`src/rtl/dmem_port_ctrl_if.sv`:
```
// Bus bundle between the two requesters, the port controller and the word-only data memory.
// Each port is a request/acknowledge handshake: the requester raises pN_req with its command
// fields stable and holds them until it sees the one-cycle pN_ack pulse; pN_err and pN_rdata
// are valid only while pN_ack is high. A request with pN_req low carries no meaning.
interface dmem_port_ctrl_if #(
  parameter int W = 32
);
  logic         p0_req;
  logic         p0_we;
  logic [1:0]   p0_size;
  logic         p0_unsigned;
  logic [W-1:0] p0_addr;
  logic [W-1:0] p0_wdata;
  logic         p0_ack;
  logic         p0_err;
  logic [W-1:0] p0_rdata;

  logic         p1_req;
  logic         p1_we;
  logic [1:0]   p1_size;
  logic         p1_unsigned;
  logic [W-1:0] p1_addr;
  logic [W-1:0] p1_wdata;
  logic         p1_ack;
  logic         p1_err;
  logic [W-1:0] p1_rdata;

  logic         mem_read_en;
  logic [W-1:0] mem_read_addr;
  logic [W-1:0] mem_read_data;
  logic         mem_write_en;
  logic [W-1:0] mem_write_addr;
  logic [W-1:0] mem_write_data;

  modport slave (
    input  p0_req, p0_we, p0_size, p0_unsigned, p0_addr, p0_wdata,
    output p0_ack, p0_err, p0_rdata,
    input  p1_req, p1_we, p1_size, p1_unsigned, p1_addr, p1_wdata,
    output p1_ack, p1_err, p1_rdata,
    output mem_read_en, mem_read_addr, mem_write_en, mem_write_addr, mem_write_data,
    input  mem_read_data
  );

  modport master (
    output p0_req, p0_we, p0_size, p0_unsigned, p0_addr, p0_wdata,
    input  p0_ack, p0_err, p0_rdata,
    output p1_req, p1_we, p1_size, p1_unsigned, p1_addr, p1_wdata,
    input  p1_ack, p1_err, p1_rdata,
    input  mem_read_en, mem_read_addr, mem_write_en, mem_write_addr, mem_write_data,
    output mem_read_data
  );
endinterface

```
`src/rtl/dmem_port_ctrl.sv`:
```
// Two-port arbiter and sequencer for a word-only data memory: sub-word load extraction,
// read-modify-write for SB/SH, misalignment rejection. Macro DMEM_ARB_FIXED_PRIO_EN selects fixed port-0 priority.
module dmem_port_ctrl #(
  parameter int W = 32
) (
  input  logic                 clk,
  input  logic                 rst,
  dmem_port_ctrl_if.slave      bus,
  output logic [1:0]           dbg_state_o
);

  typedef enum logic [1:0] {
    S_IDLE = 2'd0,
    S_RD   = 2'd1,
    S_WR   = 2'd2
  } state_t;

  state_t       state_q, state_d;
  logic         ack0_q, ack0_d, err0_q, err0_d;
  logic         ack1_q, ack1_d, err1_q, err1_d;
  logic [W-1:0] rdata0_q, rdata0_d, rdata1_q, rdata1_d;
  logic         we_q, we_d, uns_q, uns_d, id_q, id_d;
  logic [1:0]   size_q, size_d;
  logic [W-1:0] addr_q, addr_d, wdata_q, wdata_d, merge_q, merge_d;

  logic         elig0, elig1, grant, win_id;
  logic         sel_we, sel_uns;
  logic [1:0]   sel_size;
  logic [W-1:0] sel_addr, sel_wdata;
  logic [W-1:0] load_val, merged, shifted;
  logic [15:0]  half_sel;

  function automatic logic misaligned(input logic [1:0] size, input logic [1:0] a);
    return (size == 2'b11) || (size == 2'b01 && a[0]) || (size == 2'b10 && a != 2'b00);
  endfunction

`ifdef DMEM_ARB_FIXED_PRIO_EN
  // Port 1 also yields during port 0's ack cycle, so a held port-0 request keeps the memory.
  always_comb begin
    elig0  = bus.p0_req && !ack0_q;
    elig1  = bus.p1_req && !ack1_q && !ack0_q;
    grant  = elig0 || elig1;
    win_id = !elig0;
  end
`else
  logic rr_q, rr_d;

  always_comb begin
    elig0  = bus.p0_req && !ack0_q;
    elig1  = bus.p1_req && !ack1_q;
    grant  = elig0 || elig1;
    if (elig0 && elig1) win_id = !rr_q;
    else                win_id = elig1;
  end

  always_comb begin
    rr_d = rr_q;
    if (state_q == S_IDLE && grant) rr_d = win_id;
  end

  always_ff @(posedge clk) begin
    if (!rst) rr_q <= 1'b1;
    else      rr_q <= rr_d;
  end
`endif

  always_comb begin
    sel_we    = win_id ? bus.p1_we       : bus.p0_we;
    sel_size  = win_id ? bus.p1_size     : bus.p0_size;
    sel_uns   = win_id ? bus.p1_unsigned : bus.p0_unsigned;
    sel_addr  = win_id ? bus.p1_addr     : bus.p0_addr;
    sel_wdata = win_id ? bus.p1_wdata    : bus.p0_wdata;
  end

  // Little-endian lane select for loads and the byte/half splice for sub-word stores.
  always_comb begin
    shifted  = bus.mem_read_data >> {addr_q[1:0], 3'b000};
    half_sel = addr_q[1] ? bus.mem_read_data[31:16] : bus.mem_read_data[15:0];
    case (size_q)
      2'b00:   load_val = uns_q ? {24'd0, shifted[7:0]} : {{24{shifted[7]}}, shifted[7:0]};
      2'b01:   load_val = uns_q ? {16'd0, half_sel}     : {{16{half_sel[15]}}, half_sel};
      default: load_val = bus.mem_read_data;
    endcase
    merged = bus.mem_read_data;
    if (size_q == 2'b00)      merged[{addr_q[1:0], 3'b000} +: 8]  = wdata_q[7:0];
    else if (size_q == 2'b01) merged[{addr_q[1], 4'b0000} +: 16]  = wdata_q[15:0];
  end

  always_comb begin
    state_d  = state_q;
    ack0_d   = 1'b0;
    err0_d   = 1'b0;
    ack1_d   = 1'b0;
    err1_d   = 1'b0;
    rdata0_d = rdata0_q;
    rdata1_d = rdata1_q;
    we_d     = we_q;
    size_d   = size_q;
    uns_d    = uns_q;
    addr_d   = addr_q;
    wdata_d  = wdata_q;
    id_d     = id_q;
    merge_d  = merge_q;
    case (state_q)
      S_IDLE: begin
        if (grant) begin
          we_d    = sel_we;
          size_d  = sel_size;
          uns_d   = sel_uns;
          addr_d  = sel_addr;
          wdata_d = sel_wdata;
          id_d    = win_id;
          if (misaligned(sel_size, sel_addr[1:0])) begin
            if (win_id) begin
              ack1_d   = 1'b1;
              err1_d   = 1'b1;
              rdata1_d = '0;
            end else begin
              ack0_d   = 1'b1;
              err0_d   = 1'b1;
              rdata0_d = '0;
            end
          end else if (sel_we && sel_size == 2'b10) begin
            state_d = S_WR;
          end else begin
            state_d = S_RD;
          end
        end
      end
      S_RD: begin
        if (we_q) begin
          merge_d = merged;
          state_d = S_WR;
        end else begin
          if (id_q) begin
            ack1_d   = 1'b1;
            rdata1_d = load_val;
          end else begin
            ack0_d   = 1'b1;
            rdata0_d = load_val;
          end
          state_d = S_IDLE;
        end
      end
      S_WR: begin
        if (id_q) ack1_d = 1'b1;
        else      ack0_d = 1'b1;
        state_d = S_IDLE;
      end
      default: state_d = S_IDLE;
    endcase
  end

  always_ff @(posedge clk) begin
    if (!rst) begin
      state_q  <= S_IDLE;
      ack0_q   <= 1'b0;
      err0_q   <= 1'b0;
      ack1_q   <= 1'b0;
      err1_q   <= 1'b0;
      rdata0_q <= '0;
      rdata1_q <= '0;
      we_q     <= 1'b0;
      size_q   <= 2'b00;
      uns_q    <= 1'b0;
      addr_q   <= '0;
      wdata_q  <= '0;
      id_q     <= 1'b0;
      merge_q  <= '0;
    end else begin
      state_q  <= state_d;
      ack0_q   <= ack0_d;
      err0_q   <= err0_d;
      ack1_q   <= ack1_d;
      err1_q   <= err1_d;
      rdata0_q <= rdata0_d;
      rdata1_q <= rdata1_d;
      we_q     <= we_d;
      size_q   <= size_d;
      uns_q    <= uns_d;
      addr_q   <= addr_d;
      wdata_q  <= wdata_d;
      id_q     <= id_d;
      merge_q  <= merge_d;
    end
  end

  // Memory strobes are pure state decodes, so they can never overlap and are low in IDLE.
  assign bus.mem_read_en    = (state_q == S_RD);
  assign bus.mem_write_en   = (state_q == S_WR);
  assign bus.mem_read_addr  = {addr_q[W-1:2], 2'b00};
  assign bus.mem_write_addr = {addr_q[W-1:2], 2'b00};
  assign bus.mem_write_data = (size_q == 2'b10) ? wdata_q : merge_q;

  assign bus.p0_ack   = ack0_q;
  assign bus.p0_err   = err0_q;
  assign bus.p0_rdata = rdata0_q;
  assign bus.p1_ack   = ack1_q;
  assign bus.p1_err   = err1_q;
  assign bus.p1_rdata = rdata1_q;

  assign dbg_state_o = state_q;

endmodule

```
`src/flat_wrapper.sv`:
```
// flat-port wrapper written by rule: the top's interface ports become plain ports
module dmem_port_ctrl_flat 
#(
  parameter int W = 32
)
  (clk, rst, dbg_state_o, bus_p0_req, bus_p0_we, bus_p0_size, bus_p0_unsigned, bus_p0_addr, bus_p0_wdata, bus_p0_ack, bus_p0_err, bus_p0_rdata, bus_p1_req, bus_p1_we, bus_p1_size, bus_p1_unsigned, bus_p1_addr, bus_p1_wdata, bus_p1_ack, bus_p1_err, bus_p1_rdata, bus_mem_read_en, bus_mem_read_addr, bus_mem_write_en, bus_mem_write_addr, bus_mem_write_data, bus_mem_read_data);
  dmem_port_ctrl_if #(.W(W)) bus_i ();
  input  logic clk;
  input  logic rst;
  output logic [1:0] dbg_state_o;
  input wire logic [$bits(bus_i.p0_req)-1:0] bus_p0_req;
  input wire logic [$bits(bus_i.p0_we)-1:0] bus_p0_we;
  input wire logic [$bits(bus_i.p0_size)-1:0] bus_p0_size;
  input wire logic [$bits(bus_i.p0_unsigned)-1:0] bus_p0_unsigned;
  input wire logic [$bits(bus_i.p0_addr)-1:0] bus_p0_addr;
  input wire logic [$bits(bus_i.p0_wdata)-1:0] bus_p0_wdata;
  output wire logic [$bits(bus_i.p0_ack)-1:0] bus_p0_ack;
  output wire logic [$bits(bus_i.p0_err)-1:0] bus_p0_err;
  output wire logic [$bits(bus_i.p0_rdata)-1:0] bus_p0_rdata;
  input wire logic [$bits(bus_i.p1_req)-1:0] bus_p1_req;
  input wire logic [$bits(bus_i.p1_we)-1:0] bus_p1_we;
  input wire logic [$bits(bus_i.p1_size)-1:0] bus_p1_size;
  input wire logic [$bits(bus_i.p1_unsigned)-1:0] bus_p1_unsigned;
  input wire logic [$bits(bus_i.p1_addr)-1:0] bus_p1_addr;
  input wire logic [$bits(bus_i.p1_wdata)-1:0] bus_p1_wdata;
  output wire logic [$bits(bus_i.p1_ack)-1:0] bus_p1_ack;
  output wire logic [$bits(bus_i.p1_err)-1:0] bus_p1_err;
  output wire logic [$bits(bus_i.p1_rdata)-1:0] bus_p1_rdata;
  output wire logic [$bits(bus_i.mem_read_en)-1:0] bus_mem_read_en;
  output wire logic [$bits(bus_i.mem_read_addr)-1:0] bus_mem_read_addr;
  output wire logic [$bits(bus_i.mem_write_en)-1:0] bus_mem_write_en;
  output wire logic [$bits(bus_i.mem_write_addr)-1:0] bus_mem_write_addr;
  output wire logic [$bits(bus_i.mem_write_data)-1:0] bus_mem_write_data;
  input wire logic [$bits(bus_i.mem_read_data)-1:0] bus_mem_read_data;
  assign bus_i.p0_req = bus_p0_req;
  assign bus_i.p0_we = bus_p0_we;
  assign bus_i.p0_size = bus_p0_size;
  assign bus_i.p0_unsigned = bus_p0_unsigned;
  assign bus_i.p0_addr = bus_p0_addr;
  assign bus_i.p0_wdata = bus_p0_wdata;
  assign bus_p0_ack = bus_i.p0_ack;
  assign bus_p0_err = bus_i.p0_err;
  assign bus_p0_rdata = bus_i.p0_rdata;
  assign bus_i.p1_req = bus_p1_req;
  assign bus_i.p1_we = bus_p1_we;
  assign bus_i.p1_size = bus_p1_size;
  assign bus_i.p1_unsigned = bus_p1_unsigned;
  assign bus_i.p1_addr = bus_p1_addr;
  assign bus_i.p1_wdata = bus_p1_wdata;
  assign bus_p1_ack = bus_i.p1_ack;
  assign bus_p1_err = bus_i.p1_err;
  assign bus_p1_rdata = bus_i.p1_rdata;
  assign bus_mem_read_en = bus_i.mem_read_en;
  assign bus_mem_read_addr = bus_i.mem_read_addr;
  assign bus_mem_write_en = bus_i.mem_write_en;
  assign bus_mem_write_addr = bus_i.mem_write_addr;
  assign bus_mem_write_data = bus_i.mem_write_data;
  assign bus_i.mem_read_data = bus_mem_read_data;
  dmem_port_ctrl #(.W(W)) u_core (.clk(clk), .rst(rst), .bus(bus_i), .dbg_state_o(dbg_state_o));
endmodule
```
`config.mk`:
```
export PLATFORM = asap7
export DESIGN_NAME = dmem_port_ctrl_flat
export DESIGN_NICKNAME = d
export VERILOG_FILES = /design/src/rtl/dmem_port_ctrl_if.sv /design/src/rtl/dmem_port_ctrl.sv /design/src/flat_wrapper.sv
export SDC_FILE = /design/constraint.sdc
export NUM_CORES = 1
export LEC_CHECK = 0
export BUFFER_PORTS_ARGS = -buffer_cell BUFx4_ASAP7_75t_R
export CAP_MARGIN = 20
export CORE_MARGIN = 0.75
export CORE_UTILIZATION = 45
export CORNER = BC
export DETAILED_ROUTE_END_ITERATION = 10
export PLACE_DENSITY_LB_ADDON = 0.2
export SLEW_MARGIN = 20
export SYNTH_ARGS = -nofsm -noshare
export SYNTH_HDL_FRONTEND = slang
export SYNTH_SLANG_ARGS = --single-unit
```
`constraint.sdc`:
```
# times in ps, capacitances in fF
create_clock -name clk -period 270 [get_ports clk]
set_input_delay 13.5 -clock clk [delete_from_list [all_inputs] [get_ports clk]]
set_output_delay 13.5 -clock clk [all_outputs]
set_load 0.5 [all_outputs]
```
==> impl_metrics.csv, run 1 <==
group,metric,value,unit
grt,grt_usage,0.130,
place,dp_cells,1620,
drt,routed_wl,4480,um
worst_setup_path,required,321,ps
power,power_density,19200,mW/mm^2
cts,post-cts-setup-buffers,0,
timing,timing.fmax,3760,MHz
synth,async_reset_ff_frac,0,
hold_path,hp-class,"input port to flop",
job,maxCapViolations,0,
worst_setup_path,cp.arrival,317,ps
synth,syn_inst,1298,
die,die_w,20.3,um
timing,tightest_slew,160,ps
cells_and_area,final_nets,1940,
timing,slew_violations,0,
synth,syn-cell-area,159,sq um
power,ir_drop,7.44,mV
worst_setup_path,cp-end-kind,"flop",
cts,cts_sinks,172,
synth,ys_warn_count,1,
place,post-dp-hpwl,3130,um
die,io-pin-count,340,
worst_setup_path,path_class,"flop to flop",
drt,ant_nets,0,
synth,ys_seq_elements,172,
worst_setup_path,cp_slowest_cell,"NAND2x1",
cts,cts.htree.levels,4,
drt,vias_per_cell,7.30,
timing,fin_skew,5.33,ps
die,core_area,350,sq um
drt,wl_m2,1700,um
drt,wl_per_cell,2.34,um
cells_and_area,diodes,0,
timing,layout_min_cycle_time,266,ps
hold_path,hold_start,"bus_p1_wdata[8]",
drt,dr_total_vias,14000,
die,fp-row-count,69,
timing,setup_viol,0,
synth,avgSynthCellArea,0.123,sq um
synth,yosysTopAreaCellShare,0.315,
timing,slew-limit-headroom,0.501,
drt,dr.pass1.iters,4,
grt,grt_max_degree,76,
grt,grt_pass1_wl,6850,um
worst_setup_path,crit_path_max_incr_delay,51,ps
timing,period_share,0.984,
status,status,"finished, final reports clean",
synth,yosys_most_used_dff,"DFFHQNx1",
cts,cts_buffers,17,
cts,clk_pin_slew,14,ps
die,start_util,0.455,
synth,yosysSeqAreaShare,0.315,
worst_setup_path,cp_cell_sequence,"AND2x2 -> OA21x2 -> AO221x1 -> NAND2x1 -> AO21x1 -> BUFx2 -> AOI21x1",
grt,overflow,0,
worst_setup_path,r2r_cells,7,
hold_path,hold_end,"u_core.wdata_q[8]$_SDFFE_PN0P_",
power,p_leak,139,nW
timing,hold_viol,0,
die,die_area,413,sq um
synth,yosysUniqueCellTypes,36,
synth,ys_top_cells_by_area,"DFFHQNx1 31%, AO21x1 11%, AO31x2 8.5%, BUFx2 8.3%, AOI21x1 7.6%",
worst_setup_path,worstReg2RegEnd,"u_core.bus.p1_rdata[9]$_SDFFE_PN0P_",
place,portBuffers,335,
worst_setup_path,r2r_start,"u_core.bus.p1_ack$_SDFF_PN0_",
cts,cts-root-buf,"BUFx4",
timing,rsz0062_at_grt,"false",
cts,cts_tree,"built",
worst_setup_path,worst-r2r-setup-slack,4,ps
cts,cts.path.max_buffers,2,
hold_path,hold_depth,4,
timing,tns,0,ps
worst_setup_path,cp_num_buf_inv,1,
cts,clock_latency,66,ps
timing,worst_hold_slack,2.05,ps
die,fp.dieH,20.3,um
drt,wl_m4,487,um
worst_setup_path,startpoint_type,"flop",
drt,drtIter0Drc,298,
synth,yosysTopAreaCell,"DFFHQNx1",
grt,grt_pass1_vias,13100,
drt,wl_m3,2150,um
cells_and_area,area_delta_synth_final,34.1,%
worst_setup_path,crit_family,"compound AO/OA/AOI/OAI gates",
cells_and_area,drive_above_1_share,0.536,
worst_setup_path,crit_fanout,25,
place,gp_congestion,0.574,
cells_and_area,finalNonFillerCells,1918,
drt,drc,0,
[cell families (layout without fill, tap and decap cells)]
kind of cell / count (synthesis) / in the layout / share of synthesized area
AOI/OAI and AO/OA: 550 / 550 / 0.417
and+or+nand+nor: 257 / 257 / 0.143
other: 1 / 4 / 0.000275
DFF: 172 / 172 / 0.315
buffers and inverters: 318 / 797 / 0.125
[worst reg2reg max path: cells and delay by family (launching register included)]
kind	cells	stage delay, ps
flip-flops	1	51
buffers and inverters	1	15
AND/OR/NAND/NOR	2	74
AO/OA/AOI/OAI	4	114
[metrics by stage]
step           area (sq um)  power, mW  utilization  setup slack, ps
2_1_floorplan           159       2.54            -             52.2
3_3_place_gp            188       2.92        0.536             23.2
3_5_place_dp            188       2.93        0.536             20.2
4_1_cts                 213       4.09        0.609             4.60
5_1_grt                 214       4.20        0.610            0.245
6_report                214       4.10        0.610             4.26
[area by class of cell]
cell class,instances,area [sq um]
fillers,1793,136
multi-input cells,807,89.3
repair buffers,640,57.9
flip-flops and latches,172,50.2
clock buffers,25,5.93
inverters,126,5.57
well taps,138,4.02
clock inverters,6,0.627
tie cells,4,0.175
[cell usage after synthesis (30+ instances only)]
master	count
AND2x2	75
AND3x1	52
AO21x1	205
AO31x2	58
AOI21x1	104
AOI22x1	31
BUFx2	181
DFFHQNx1	172
INVx1	123
NAND2x1	66
NOR2x1	30
OA211x2	104
[state kept, by name, summed over array words and instances, names as in the netlist]
signal / count
u_core.addr_q: 32
u_core.bus.p0_rdata: 32
u_core.bus.p1_rdata: 32
u_core.merge_q: 32
u_core.wdata_q: 32
u_core.dbg_state_o: 2
u_core.size_q: 2
u_core.bus.p0_ack: 1
u_core.bus.p0_err: 1
u_core.bus.p1_ack: 1
u_core.bus.p1_err: 1
u_core.id_q: 1
u_core.rr_q: 1
u_core.uns_q: 1
u_core.we_q: 1
[worst max-delay path by stage]
stage                                           endpoint  depth (start not counted)  slack [ps]                     startpoint
floorplan           u_core.bus.p1_rdata[21]$_SDFFE_PN0P_                          9          52   u_core.bus.p1_ack$_SDFF_PN0_
detailed placement  u_core.bus.p1_rdata[24]$_SDFFE_PN0P_                          6          20   u_core.bus.p1_ack$_SDFF_PN0_
global placement    u_core.bus.p1_rdata[13]$_SDFFE_PN0P_                          6          23   u_core.bus.p1_ack$_SDFF_PN0_
global route        u_core.bus.p1_rdata[10]$_SDFFE_PN0P_                          7         0.2   u_core.bus.p1_ack$_SDFF_PN0_
CTS                                bus_mem_write_data[8]                          5           5  u_core.size_q[0]$_SDFFE_PN0P_
finish               u_core.bus.p1_rdata[9]$_SDFFE_PN0P_                          7           4   u_core.bus.p1_ack$_SDFF_PN0_
[power breakdown]
group,internal [mW],switching [mW]
sequential,1.16,0.114
clock,0.647,0.408
combinational,0.905,0.863
[layout by cell type, fill, tap and decap left out, types with 6 or more instances in the layout]
cell	count
AOI21x1	104
NOR2x1	30
OR3x1	18
BUFx6f	15
BUFx2	267
AO31x2	58
AND3x1	52
BUFx4	336
BUFx3	23
DFFHQNx1	172
AO21x1	205
AOI22x1	31
OA21x2	21
INVx1	122
AND2x2	75
AO222x2	6
OAI21x1	10
OR2x2	9
OA211x2	104
NAND2x1	64
BUFx10	16
[repair_timing]
item                                    CTS  global route
resized for setup                         0             1
endpoints found under the setup margin    0            11
hold buffers                            262             5
endpoints found under the hold margin   157             3
[per-layer routing]
metal / GRT usage / up-vias / part of all wire
M4: 0.0480 / 186 / 0.11
M2: 0.300 / 7452 / 0.38
M1: - / 5380 / -
M5: 0.0285 / 2 / 0.031
M6: 0 / 2 / 0
M7: 0 / - / 0
M3: 0.258 / 978 / 0.48
(Power assumes the default switching activity.)
==> inputs of run 2 (changes only) <==
SETUP_SLACK_MARGIN = 20.0   (was default)
==> impl_metrics.csv, run 2 (synthesis gave the netlist of run 1 again) <==
group,metric,value,unit
grt,grt_max_degree,76,
drt,dr_total_vias,14000,
cts,cts.path.max_buffers,2,
hold_path,hp-class,"input port to flop",
worst_setup_path,worst-r2r-setup-slack,28,ps
power,ir_drop,7.44,mV
worst_setup_path,cp_cell_sequence,"INVx2 -> BUFx5 -> AND3x1 -> AOI21x1 -> BUFx4",
timing,slew-limit-headroom,0.484,
grt,grt_pass1_wl,6860,um
cells_and_area,drive_above_1_share,0.540,
timing,fin_skew,5.39,ps
status,status,"finished, final reports clean",
cells_and_area,area_delta_synth_final,35.0,%
cells_and_area,fillers,1788,
timing,hold_viol,0,
power,p_leak,141,nW
grt,overflow,0,
worst_setup_path,required,257,ps
job,maxCapViolations,0,
drt,drtIter0Drc,322,
die,fp-row-count,69,
cells_and_area,layout_common_cells,"336 x BUFx4, 267 x BUFx2, 205 x AO21x1",
worst_setup_path,crit_fanout,48,
timing,period_share,0.902,
cts,clock_latency,65,ps
cts,cts_sinks,172,
die,fp.dieH,20.3,um
cells_and_area,final_common_cell,"BUFx4",
drt,vias_per_cell,7.29,
timing,setup_viol,0,
worst_setup_path,cp_slowest_cell,"DFFHQNx1",
die,die_area,413,sq um
drt,wl_per_cell,2.33,um
worst_setup_path,cp.arrival,230,ps
worst_setup_path,path_class,"flop to output port",
place,gp_congestion,0.574,
worst_setup_path,cp_num_buf_inv,3,
die,start_util,0.455,
timing,timing.fmax,4100,MHz
timing,rsz0062_at_grt,"false",
worst_setup_path,crit_family,"buffers and inverters",
place,post-dp-hpwl,3130,um
timing,tns,0,ps
cts,clk_pin_slew,14,ps
drt,routed_wl,4500,um
cts,cts.htree.levels,4,
timing,tightest_slew,165,ps
worst_setup_path,startpoint_type,"flop",
die,core_area,350,sq um
drt,ant_nets,0,
place,portBuffers,335,
grt,grt_usage,0.130,
worst_setup_path,cp-end-kind,"output port",
drt,dr.pass1.iters,4,
drt,drc,0,
cts,cts-root-buf,"BUFx4",
timing,worst_hold_slack,2.20,ps
cts,cts_tree,"built",
worst_setup_path,crit_path_max_incr_delay,41,ps
grt,grt_pass1_vias,13100,
cells_and_area,final_nets,1948,
die,die_w,20.3,um
die,io-pin-count,340,
power,power_density,19200,mW/mm^2
cts,cts_buffers,17,
timing,slew_violations,0,
cells_and_area,diodes,0,
timing,layout_min_cycle_time,244,ps
## run 2: cell types whose count changed in the layout (fill, tap and decap cells not counted), sizes merged
| cell | change |
|---|---|
| BUF | +8 |
## run 2: cell type report
class / count / area [sq um] / share of cell area
multi-input cells: 807 / 89.8 / 0.418
clock buffers: 25 / 5.93 / 0.0276
flip-flops and latches: 172 / 50.2 / 0.233
clock inverters: 6 / 0.627 / 0.00292
well taps: 138 / 4.02 / 0.0187
repair buffers: 648 / 58.7 / 0.273
inverters: 126 / 5.57 / 0.0259
tie cells: 4 / 0.175 / 0.000814
## run 2: worst register-to-register path, stage delays in order, from the launching register on
cell and delay (ps):
DFFHQNx2 50, AND2x4 21, OA21x2 18, BUFx10 24, AND2x4 74, AO21x1 16
BUFx2 14, OA211x2 21
## run 2: metrics by stage
stage               instance area [sq um]   util  power (mW)  instances  setup slack, ps
floorplan                             159      -        2.54       1301             52.2
global placement                      188  0.536        2.92       1620             23.2
detailed placement                    188  0.536        2.93       1620             20.2
CTS                                   213  0.610        4.09       1913             21.9
global route                          215  0.614        4.22       1926             20.4
finish                                215  0.614        4.12       1926             26.3
## run 2: what timing repair did
action / CTS / global route
endpoints found under the setup margin: 36 / 61
pin swaps: 0 / 2
setup buffers: 0 / 8
resized for setup: 3 / 13
hold buffers: 262 / 5
hold endpoints to repair: 157 / 3
## run 2: where the power goes
part / internal (mW) / switching, mW
clock network: 0.647 / 0.408
registers: 1.16 / 0.114
logic: 0.918 / 0.869
## run 2: per-layer routing
layer,vias to the layer above,track usage,part of all wire,wire (um)
M6,0,0,0,0
M1,5396,-,-,-
M5,0,0.0285,0.031,141
M4,186,0.0480,0.11,501
M7,-,0,0,0
M3,1001,0.258,0.48,2170
M2,7450,0.300,0.38,1690
## run 2: worst paths after layout
check / startpoint / endpoint / depth (start not counted)
worst min-delay path: bus_mem_read_data[23] / u_core.merge_q[23]$_SDFFE_PN0P_ / 5
worst max-delay path: u_core.size_q[1]$_SDFFE_PN0P_ / bus_mem_write_data[18] / 5
worst max register to register: u_core.bus.p1_ack$_SDFF_PN0_ / u_core.wdata_q[14]$_SDFFE_PN0P_ / 7
worst min register to register: u_core.merge_q[18]$_SDFFE_PN0P_ / u_core.merge_q[18]$_SDFFE_PN0P_ / 1
==> inputs of run 3 (changes only) <==
RECOVER_POWER = 50   (was default)
==> impl_metrics.csv, run 3 (synthesis gave the netlist of run 1 again) <==
group,metric,value,unit
cts,cts_sinks,172,
worst_setup_path,required,325,ps
timing,rsz0062_at_grt,"false",
drt,drc,0,
status,status,"finished, final reports clean",
cts,clk_pin_slew,14,ps
place,pre_cts_ws,20.2,ps
grt,grt_pass1_vias,13100,
job,maxCapViolations,0,
cells_and_area,diodes,0,
grt,use_m4,0.0480,
grt,grtUsagem3,0.258,
cells_and_area,drive_above_1_share,0.539,
timing,slew-limit-headroom,0.490,
grt,grt_pass1_wl,6860,um
place,gp_congestion,0.574,
worst_setup_path,worstReg2RegEnd,"u_core.merge_q[13]$_SDFFE_PN0P_",
drt,ant_nets,0,
timing,layout_min_cycle_time,247,ps
cells_and_area,layout_common_cells,"336 x BUFx4, 270 x BUFx2, 205 x AO21x1",
cells_and_area,area_delta_synth_final,34.9,%
place,portBuffers,335,
cells_and_area,fillers,1793,
grt,grt_usage,0.130,
timing,tns,0,ps
cts,cts.path.max_buffers,2,
timing,slew_violations,0,
grt,grt_max_degree,76,
timing,period_share,0.914,
cells_and_area,final_nets,1948,
cells_and_area,final_common_cell,"BUFx4",
timing,worst_slack,23.2,ps
cts,cts.htree.levels,4,
timing,setup_viol,0,
worst_setup_path,r2r_cells,7,
power,power_density,19200,mW/mm^2
timing,timing.fmax,4050,MHz
hold_path,hp-class,"input port to flop",
drt,wl_m3,2180,um
grt,top_usage_layer,"M2",
die,core_area,350,sq um
timing,hold_viol,0,
drt,drtIter0Drc,320,
place,post-dp-hpwl,3130,um
worst_setup_path,r2r_start,"u_core.dbg_state_o[0]$_SDFFE_PN0P_",
worst_setup_path,crit_fanout,29,
worst_setup_path,cp.arrival,302,ps
drt,vias_per_cell,7.29,
grt,m2_usage,0.300,
worst_setup_path,crit_start,"u_core.dbg_state_o[0]$_SDFFE_PN0P_",
worst_setup_path,startpoint_type,"flop",
drt,wl_m2,1690,um
grt,overflow,0,
die,io-pin-count,340,
drt,wl_per_cell,2.34,um
die,fp.dieH,20.3,um
drt,dr_total_vias,14100,
worst_setup_path,endpoint,"u_core.merge_q[13]$_SDFFE_PN0P_",
drt,wl_m4,503,um
worst_setup_path,cp-end-kind,"flop",
cts,cts_buffers,17,
cts,clock_latency,66,ps
power,ir_drop,7.46,mV
worst_setup_path,worst-r2r-setup-slack,23,ps
timing,fin_skew,5.43,ps
die,die_w,20.3,um
die,die_area,413,sq um
cts,cts-root-buf,"BUFx4",
cts,cts_tree,"built",
drt,dr.pass1.iters,4,
power,finalPower,4.12,mW
worst_setup_path,path_class,"flop to flop",
drt,routed_wl,4510,um
timing,tightest_slew,163,ps
die,fp-row-count,69,
die,start_util,0.455,
power,p_leak,141,nW
## run 3: worst min-delay path by stage
stage,start,endpoint,cells after the start
detailed placement,u_core.merge_q[18]$_SDFFE_PN0P_,u_core.merge_q[18]$_SDFFE_PN0P_,1
global route,bus_p0_wdata[8],u_core.wdata_q[8]$_SDFFE_PN0P_,4
CTS,bus_p1_wdata[30],u_core.wdata_q[30]$_SDFFE_PN0P_,4
floorplan,bus_mem_read_data[1],u_core.merge_q[1]$_SDFFE_PN0P_,3
finish,bus_mem_read_data[23],u_core.merge_q[23]$_SDFFE_PN0P_,5
global placement,u_core.merge_q[19]$_SDFFE_PN0P_,u_core.merge_q[19]$_SDFFE_PN0P_,1
## run 3: final cells by class
cell class | instances | area, sq um | share of cell area
clock buffers | 25 | 5.93 | 0.0276
clock inverters | 6 | 0.627 | 0.00292
inverters | 126 | 5.57 | 0.0259
multi-input cells | 807 | 89.8 | 0.418
flip-flops and latches | 172 | 50.2 | 0.233
well taps | 138 | 4.02 | 0.0187
tie cells | 4 | 0.175 | 0.000814
repair buffers | 648 | 58.7 | 0.273
## run 3: report_power, final
group,total [mW],internal [mW],switching (mW)
clock network,1.06,0.647,0.409
logic,1.79,0.917,0.869
registers,1.28,1.16,0.114
total,4.12,2.73,1.39
## run 3: per-layer routing
metal  vias up  part of all wire
M7           -                 0
M4         184              0.11
M6           0                 0
M1        5396                 -
M3         992              0.48
M5           0             0.031
M2        7478              0.37
## run 3: what timing repair did
action / 4_1_cts / 5_1_grt
setup endpoints to repair: 36 / 61
pin swaps: 0 / 2
hold buffers: 262 / 5
hold endpoints to repair: 157 / 3
setup buffers: 0 / 8
gates resized for setup: 3 / 13
## run 3: critical path: stages (launching register included)
cell and delay (ps):
DFFHQNx1 41, INVx2 20, NAND2x1 36, NOR2x1 46, BUFx6f 34, BUFx3 26
NOR2x1 9, OA21x2 16
## run 3: stage by stage
step	utilization	hold slack [ps]	instances	cell area (sq um)
floorplan	-	26.8	1301	159
global placement	0.536	44.4	1620	188
detailed placement	0.536	44.0	1620	188
CTS	0.610	0.0192	1913	213
global route	0.614	0.326	1926	215
finish	0.614	2.12	1926	215
